===== config.mk =====
export PLATFORM = ihp-sg13g2
export DESIGN_NAME = fifo_sync_prog
export DESIGN_NICKNAME = d
export VERILOG_FILES = /design/src/rtl/fifo_pkg.sv /design/src/rtl/fifo_ram.sv /design/src/rtl/fifo_sync_prog.sv
export SDC_FILE = /design/constraint.sdc
export NUM_CORES = 2
export LEC_CHECK = 0
export ABC_AREA = 1
export BUFFER_PORTS_ARGS = -buffer_cell sg13g2_buf_4
export CAP_MARGIN = 5
export CORE_ASPECT_RATIO = 1.5
export CORE_MARGIN = 35
export CORE_UTILIZATION = 60
export CTS_BUF_LIST = sg13g2_buf_16
export CTS_CLUSTER_DIAMETER = 50
export DETAILED_ROUTE_END_ITERATION = 7
export GPL_TIMING_DRIVEN = 1
export PLACE_DENSITY = 0.87
export RECOVER_POWER = 25
export SKIP_LAST_GASP = 1
export SLEW_MARGIN = 15
export SYNTH_ARGS = -nofsm -noshare
export SYNTH_HDL_FRONTEND = slang
export SYNTH_SLANG_ARGS = --single-unit

===== constraint.sdc =====
create_clock -name clk -period 2.75 [get_ports clk]
set_input_delay 0.55 -clock clk [delete_from_list [all_inputs] [get_ports clk]]
set_output_delay 0.55 -clock clk [all_outputs]
set_load 0.02 [all_outputs]

===== src/rtl/fifo_pkg.sv =====
// Shared sizing helpers and parameter-legality rules for the programmable synchronous FIFO.
package fifo_pkg;

    function automatic int ptr_w(input int depth);
        return $clog2(depth);
    endfunction

    // The count must reach DEPTH itself, so it needs one bit more than a pointer.
    function automatic int cnt_w(input int depth);
        return $clog2(depth) + 1;
    endfunction

    function automatic bit params_ok(input int data_w, input int depth,
                                     input int af_level, input int ae_level);
        bit ok;
        ok = 1'b1;
        if (data_w < 1) ok = 1'b0;
        if (depth < 4 || (depth & (depth - 1)) != 0) ok = 1'b0;
        if (af_level < 1 || af_level > depth - 1) ok = 1'b0;
        if (ae_level < 0 || ae_level > depth - 2 || ae_level >= af_level) ok = 1'b0;
        return ok;
    endfunction

endpackage


===== src/rtl/fifo_ram.sv =====
// Simple dual-port storage: one write port, one read port that is either registered or asynchronous.
module fifo_ram
    import fifo_pkg::*;
#(
    parameter int DATA_W = 128,
    parameter int DEPTH  = 16,
    parameter int REG_RD = 1
) (
    input  logic                      clk,
    input  logic                      reset,
    input  logic                      i_we,
    input  logic [ptr_w(DEPTH)-1:0]   i_waddr,
    input  logic [DATA_W-1:0]         i_wdata,
    input  logic                      i_re,
    input  logic [ptr_w(DEPTH)-1:0]   i_raddr,
    output logic [DATA_W-1:0]         o_rdata
);

    logic [DATA_W-1:0] mem_q [DEPTH];
    logic [DATA_W-1:0] rdata_q;
    logic [DATA_W-1:0] rdata_d;

    // Storage is deliberately not reset; only the read register is.
    always_ff @(posedge clk) begin
        if (i_we) begin
            mem_q[i_waddr] <= i_wdata;
        end
    end

    always_comb begin
        rdata_d = rdata_q;
        if (i_re) begin
            rdata_d = mem_q[i_raddr];
        end
    end

    always_ff @(posedge clk) begin
        if (reset) begin
            rdata_q <= '0;
        end else begin
            rdata_q <= rdata_d;
        end
    end

    assign o_rdata = (REG_RD != 0) ? rdata_q : mem_q[i_raddr];

endmodule


===== src/rtl/fifo_sync_prog.sv =====
// Parametrised single-clock FIFO with programmable almost levels, standard/FWFT read and sticky errors.
module fifo_sync_prog
    import fifo_pkg::*;
#(
    parameter int DATA_W   = 128,
    parameter int DEPTH    = 16,
    parameter int AF_LEVEL = 12,
    parameter int AE_LEVEL = 2,
    parameter int FWFT     = 0
) (
    input  logic                   clk,
    input  logic                   reset,
    input  logic                   i_wren,
    input  logic [DATA_W-1:0]      i_wrdata,
    input  logic                   i_rden,
    input  logic                   i_clr_err,
    output logic [DATA_W-1:0]      o_rddata,
    output logic                   o_rd_valid,
    output logic                   o_full,
    output logic                   o_empty,
    output logic                   o_alm_full,
    output logic                   o_alm_empty,
    output logic [$clog2(DEPTH):0] o_count,
    output logic                   o_overflow,
    output logic                   o_underflow
);

    localparam int PTR_W = ptr_w(DEPTH);
    localparam int CNT_W = cnt_w(DEPTH);

    if (!params_ok(DATA_W, DEPTH, AF_LEVEL, AE_LEVEL)) begin : g_param_err
        $error("fifo_sync_prog: illegal DATA_W/DEPTH/AF_LEVEL/AE_LEVEL combination");
    end

    logic [PTR_W-1:0] wr_ptr_q, wr_ptr_d, rd_ptr_q, rd_ptr_d;
    logic [CNT_W-1:0] count_q, count_d;
    logic full_q, full_d, empty_q, empty_d;
    logic alm_full_q, alm_full_d, alm_empty_q, alm_empty_d;
    logic ovf_q, ovf_d, unf_q, unf_d;
    logic rd_valid_q, rd_valid_d;
    logic wr_acc, rd_acc;
    logic [DATA_W-1:0] ram_rdata;

    always_comb begin
        wr_acc   = i_wren && !full_q;
        rd_acc   = i_rden && !empty_q;
        wr_ptr_d = wr_ptr_q + PTR_W'(wr_acc);
        rd_ptr_d = rd_ptr_q + PTR_W'(rd_acc);
        count_d  = count_q;
        if (wr_acc && !rd_acc) begin
            count_d = count_q + CNT_W'(1);
        end else if (rd_acc && !wr_acc) begin
            count_d = count_q - CNT_W'(1);
        end
        // Flags are computed from the post-edge count so they line up with o_count.
        full_d      = (count_d == CNT_W'(DEPTH));
        empty_d     = (count_d == '0);
        alm_full_d  = (count_d >= CNT_W'(AF_LEVEL));
        alm_empty_d = (count_d <= CNT_W'(AE_LEVEL));
        rd_valid_d  = rd_acc;
        // A new error in the same cycle as a clear keeps the flag set.
        ovf_d = (i_wren && full_q)  ? 1'b1 : (i_clr_err ? 1'b0 : ovf_q);
        unf_d = (i_rden && empty_q) ? 1'b1 : (i_clr_err ? 1'b0 : unf_q);
    end

    always_ff @(posedge clk) begin
        if (reset) begin
            wr_ptr_q    <= '0;
            rd_ptr_q    <= '0;
            count_q     <= '0;
            full_q      <= 1'b0;
            empty_q     <= 1'b1;
            alm_full_q  <= 1'b0;
            alm_empty_q <= 1'b1;
            ovf_q       <= 1'b0;
            unf_q       <= 1'b0;
            rd_valid_q  <= 1'b0;
        end else begin
            wr_ptr_q    <= wr_ptr_d;
            rd_ptr_q    <= rd_ptr_d;
            count_q     <= count_d;
            full_q      <= full_d;
            empty_q     <= empty_d;
            alm_full_q  <= alm_full_d;
            alm_empty_q <= alm_empty_d;
            ovf_q       <= ovf_d;
            unf_q       <= unf_d;
            rd_valid_q  <= rd_valid_d;
        end
    end

    fifo_ram #(
        .DATA_W (DATA_W),
        .DEPTH  (DEPTH),
        .REG_RD ((FWFT == 0) ? 1 : 0)
    ) u_ram (
        .clk     (clk),
        .reset   (reset),
        .i_we    (wr_acc),
        .i_waddr (wr_ptr_q),
        .i_wdata (i_wrdata),
        .i_re    (rd_acc),
        .i_raddr (rd_ptr_q),
        .o_rdata (ram_rdata)
    );

    // In FWFT mode the head slot is masked while empty so stale or unwritten storage never shows.
    assign o_rddata    = (FWFT != 0) ? (empty_q ? '0 : ram_rdata) : ram_rdata;
    assign o_rd_valid  = (FWFT != 0) ? !empty_q : rd_valid_q;
    assign o_full      = full_q;
    assign o_empty     = empty_q;
    assign o_alm_full  = alm_full_q;
    assign o_alm_empty = alm_empty_q;
    assign o_count     = count_q;
    assign o_overflow  = ovf_q;
    assign o_underflow = unf_q;

endmodule


==> run_results.csv <==
group,metric,value,unit
logic_synthesis,ys_types,32,
clocking,cts_hold_buf,0,
floorplan,taps,0,
critical_path,r2r_setup_slack,450,ps
logic_synthesis,synth-seq-area-share,0.555,
critical_path,cp-end-kind,"register",
critical_path,crit_path_top_delay_cell,"buf_1",
clocking,cts-resized-gates,0,
timing,finalSetupViolCount,0,
logic_synthesis,synth_xor_area_frac,0.000449,
pwr,vdd_ir_drop_max,0.0175,V
clocking,numCtsBuffers,364,
clocking,clk_latency,470,ps
final_layout,diodes,0,
pwr,p_clk_frac,0.350,
clocking,htreeDepth,6,
global_route,grt_max_degree,17,
final_layout,drive_above_1_share,0.0441,
critical_path,ff2ff_path_depth,11,
critical_path,cp_data_arrival_time,2610,ps
timing,slew_headroom,0.729,
floorplan,die_w,534,um
routing,first_pass_iters,5,
pwr,combPwrFrac,0.105,
pwr,internal-power,0.0728,W
placed_design,place_inst,15000,
critical_path,path_depth,11,
critical_path,crit_fanout,8,
final_layout,num-nets-final,15500,
final_layout,final_common_cell,"o21ai_1",
pwr,power_density,397,nW/um^2
routing,wl,485,mm
critical_path,cp-endpoint,"u_ram.mem_q[15][36]$_DFFE_PP_",
logic_synthesis,synth_area_per_cell,16.3,sq um
pwr,swShare,0.200,
clocking,ctsLongestPathBuffers,4,
critical_path,required,3060,ps
timing,finClkSkew,33.2,ps
routing,dr_total_vias,98100,
logic_synthesis,yosys_warnings,1,
critical_path,setup.worst_path.start_class,"register",
global_route,grt_pass1_vias,90100,
pwr,p_leak,7340,nW
logic_synthesis,synth_area,194000,sq um
placed_design,globalplace.congestion,0.532,
placed_design,portBuffers,272,
routing,drc,0,
timing,tightestPinTransition,680,ps
timing,timing.fmax,435,MHz
final_layout,fill_cells,13500,
final_layout,final_cell_mix,"2952 x o21ai_1, 2357 x nand2_1, 2196 x dfrbpq_1, 2196 x tiehi, 1809 x buf_1",
floorplan,die-area,409000,sq um
final_layout,area_delta_synth_final,18.2,%
clocking,clk_pin_slew,20,ps
logic_synthesis,synth_seq_cells,2196,
global_route,antenna_found_initial,5,
final_layout,final_util,0.714,
floorplan,die_y,766,um
critical_path,r2r-end,"u_ram.mem_q[15][36]$_DFFE_PP_",
timing,rsz0062_at_grt,"no",
clocking,postCtsSetupRepairBufs,0,
floorplan,num_io_pins,273,
timing,drv_fanout,1,
pwr,power.share.sequential,0.545,
clocking,cts_tree,"built",
critical_path,crit_chain,"inv_4, nand2_2, inv_1, nand2_1, nor2_1, nand2_1, buf_1, buf_1, buf_2, buf_1, o21ai_1",
floorplan,rows,183,
critical_path,critPathMaxStageDelay,340,ps
routing,drt-wirelength-per-cell,31.4,um
timing,hold_viol_final,0,
critical_path,cp_top_family,"buffers and inverters",
logic_synthesis,synth-compound-area-share,0.195,
final_layout,instances_no_fill,15400,
logic_synthesis,synthSimpleGateAreaFrac,0.143,
pwr,power_switching,0.0182,W
timing,drv_slew,0,
critical_path,startpoint,"o_full$_SDFF_PP0_",
routing,drt-initial-drc-count,9401,
global_route,grtUsageTotal,0.146,
clocking,clockRootBuffer,"buf_16",
timing,period_needed,2300,ps
placed_design,dpl_cell_area,212000,sq um
critical_path,worst-path-buf-inv,6,
logic_synthesis,synth_comb_area_leader,"compound AO/OA/AOI/OAI gates",
floorplan,start_util,0.604,
pwr,total_power,0.0910,W
clocking,cts_sinks,2196,
final_layout,fin_area,229000,sq um
placed_design,hpwl,358,mm
floorplan,coreArea,321000,sq um
status,violations,"max-fanout violations",
timing,tns,0,ps
status,outcome,"finished with violations",
hold_path,hold_class,"input port to register",
routing,viasPerCell,6.35,
critical_path,crit_top_cell,"buf_1",
job,max_cap_viol_count,0,
critical_path,crit_type,"register to register",
global_route,grt_pass1_wl,707,mm
routing,antenna_left,0,
timing,fin_crit_sh,0.837,
logic_synthesis,synth.area.mux_share,0.00103,
logic_synthesis,synth_cells,11900,
critical_path,timing.rr.start,"o_full$_SDFF_PP0_",
global_route,grt_remaining_overflow,0,
==> registers in the layout, summed over array words and instances (netlist names), 4 cells and up <==
name           cells
u_ram.mem_q     2048
u_ram.o_rdata    128
o_count            5
rd_ptr_q           4
wr_ptr_q           4
==> cells in the mapped netlist, drive strengths merged <==
| library cell | count | area [sq um] |
|---|---|---|
| o21ai | 2952 | 26800 |
| nand2 | 2359 | 17100 |
| dfrbpq | 2196 | 108000 |
| buf | 1104 | 15600 |
| a21oi | 1034 | 9380 |
| inv | 869 | 4740 |
| nand3 | 503 | 4560 |
| nand2b | 394 | 3580 |
| nor2 | 156 | 1150 |
| a22oi | 94 | 1020 |
| nor3 | 52 | 479 |
| and2 | 41 | 372 |
| a21o | 38 | 483 |
| nor2b | 24 | 221 |
| nand3b | 12 | 152 |
| a221oi | 11 | 160 |
| mux2 | 11 | 200 |
| and3 | 6 | 76.2 |
| xnor2 | 6 | 87.1 |
| nand4 | 2 | 21.8 |
| tiehi | 1 | 7.26 |
==> worst min path at each step <==
stage | startpoint | to | slack [ps] | cells after the start
4_1_cts | reset | o_count[1]$_SDFF_PP0_ | 70 | 2
2_1_floorplan | u_ram.mem_q[7][127]$_DFFE_PP_ | u_ram.mem_q[7][127]$_DFFE_PP_ | 260 | 2
5_1_grt | reset | o_count[2]$_SDFF_PP0_ | 60 | 2
6_report | reset | o_count[1]$_SDFF_PP0_ | 270 | 2
3_5_place_dp | u_ram.mem_q[7][88]$_DFFE_PP_ | u_ram.mem_q[7][88]$_DFFE_PP_ | 280 | 2
3_3_place_gp | u_ram.mem_q[1][119]$_DFFE_PP_ | u_ram.mem_q[1][119]$_DFFE_PP_ | 270 | 2
==> routing by layer <==
metal,vias up,wire [um],track usage
Metal4,78,61500,0.0300
Metal1,46000,-,-
Metal3,6491,187000,0.201
Metal2,45500,236000,0.373
Metal5,-,574,0.000327
==> stage by stage <==
step	setup slack [ps]	hold WS, ps
2_1_floorplan	1240	264
3_3_place_gp	310	274
3_5_place_dp	266	278
4_1_cts	512	67.2
5_1_grt	194	62.5
6_report	449	273
==> final cells by class <==
type                       count  area, sq um  area share
sequential                  2196       108000       0.469
multi-input combinational   7695        65800       0.287
clock buffer                 405        18400      0.0802
timing repair buffer        2063        16500      0.0720
tie                         2196        15900      0.0696
inverter                     869         4740      0.0207
clock inverter                25          181    0.000792
==> logic make-up (layout without fill, tap and decap cells) <==
logic type | Yosys count | in the layout
XOR/XNOR | 6 | 6
AND/OR/NAND/NOR | 3549 | 3549
other | 1 | 2196
AO/OA/AOI/OAI | 4129 | 4129
flip-flops | 2196 | 2196
multiplexers | 11 | 11
buffers and inverters | 1973 | 3362
==> power by group through the flow <==
stage | sequential, W | clock, W | combinational, W
after floorplan | 0.0496 | 0 | 0.00592
after global placement | 0.0498 | 0 | 0.00910
after detailed placement | 0.0499 | 0 | 0.00940
after CTS | 0.0496 | 0.0316 | 0.00968
after global routing | 0.0498 | 0.0328 | 0.0106
final | 0.0496 | 0.0318 | 0.00958
(Power assumes the default switching activity.)
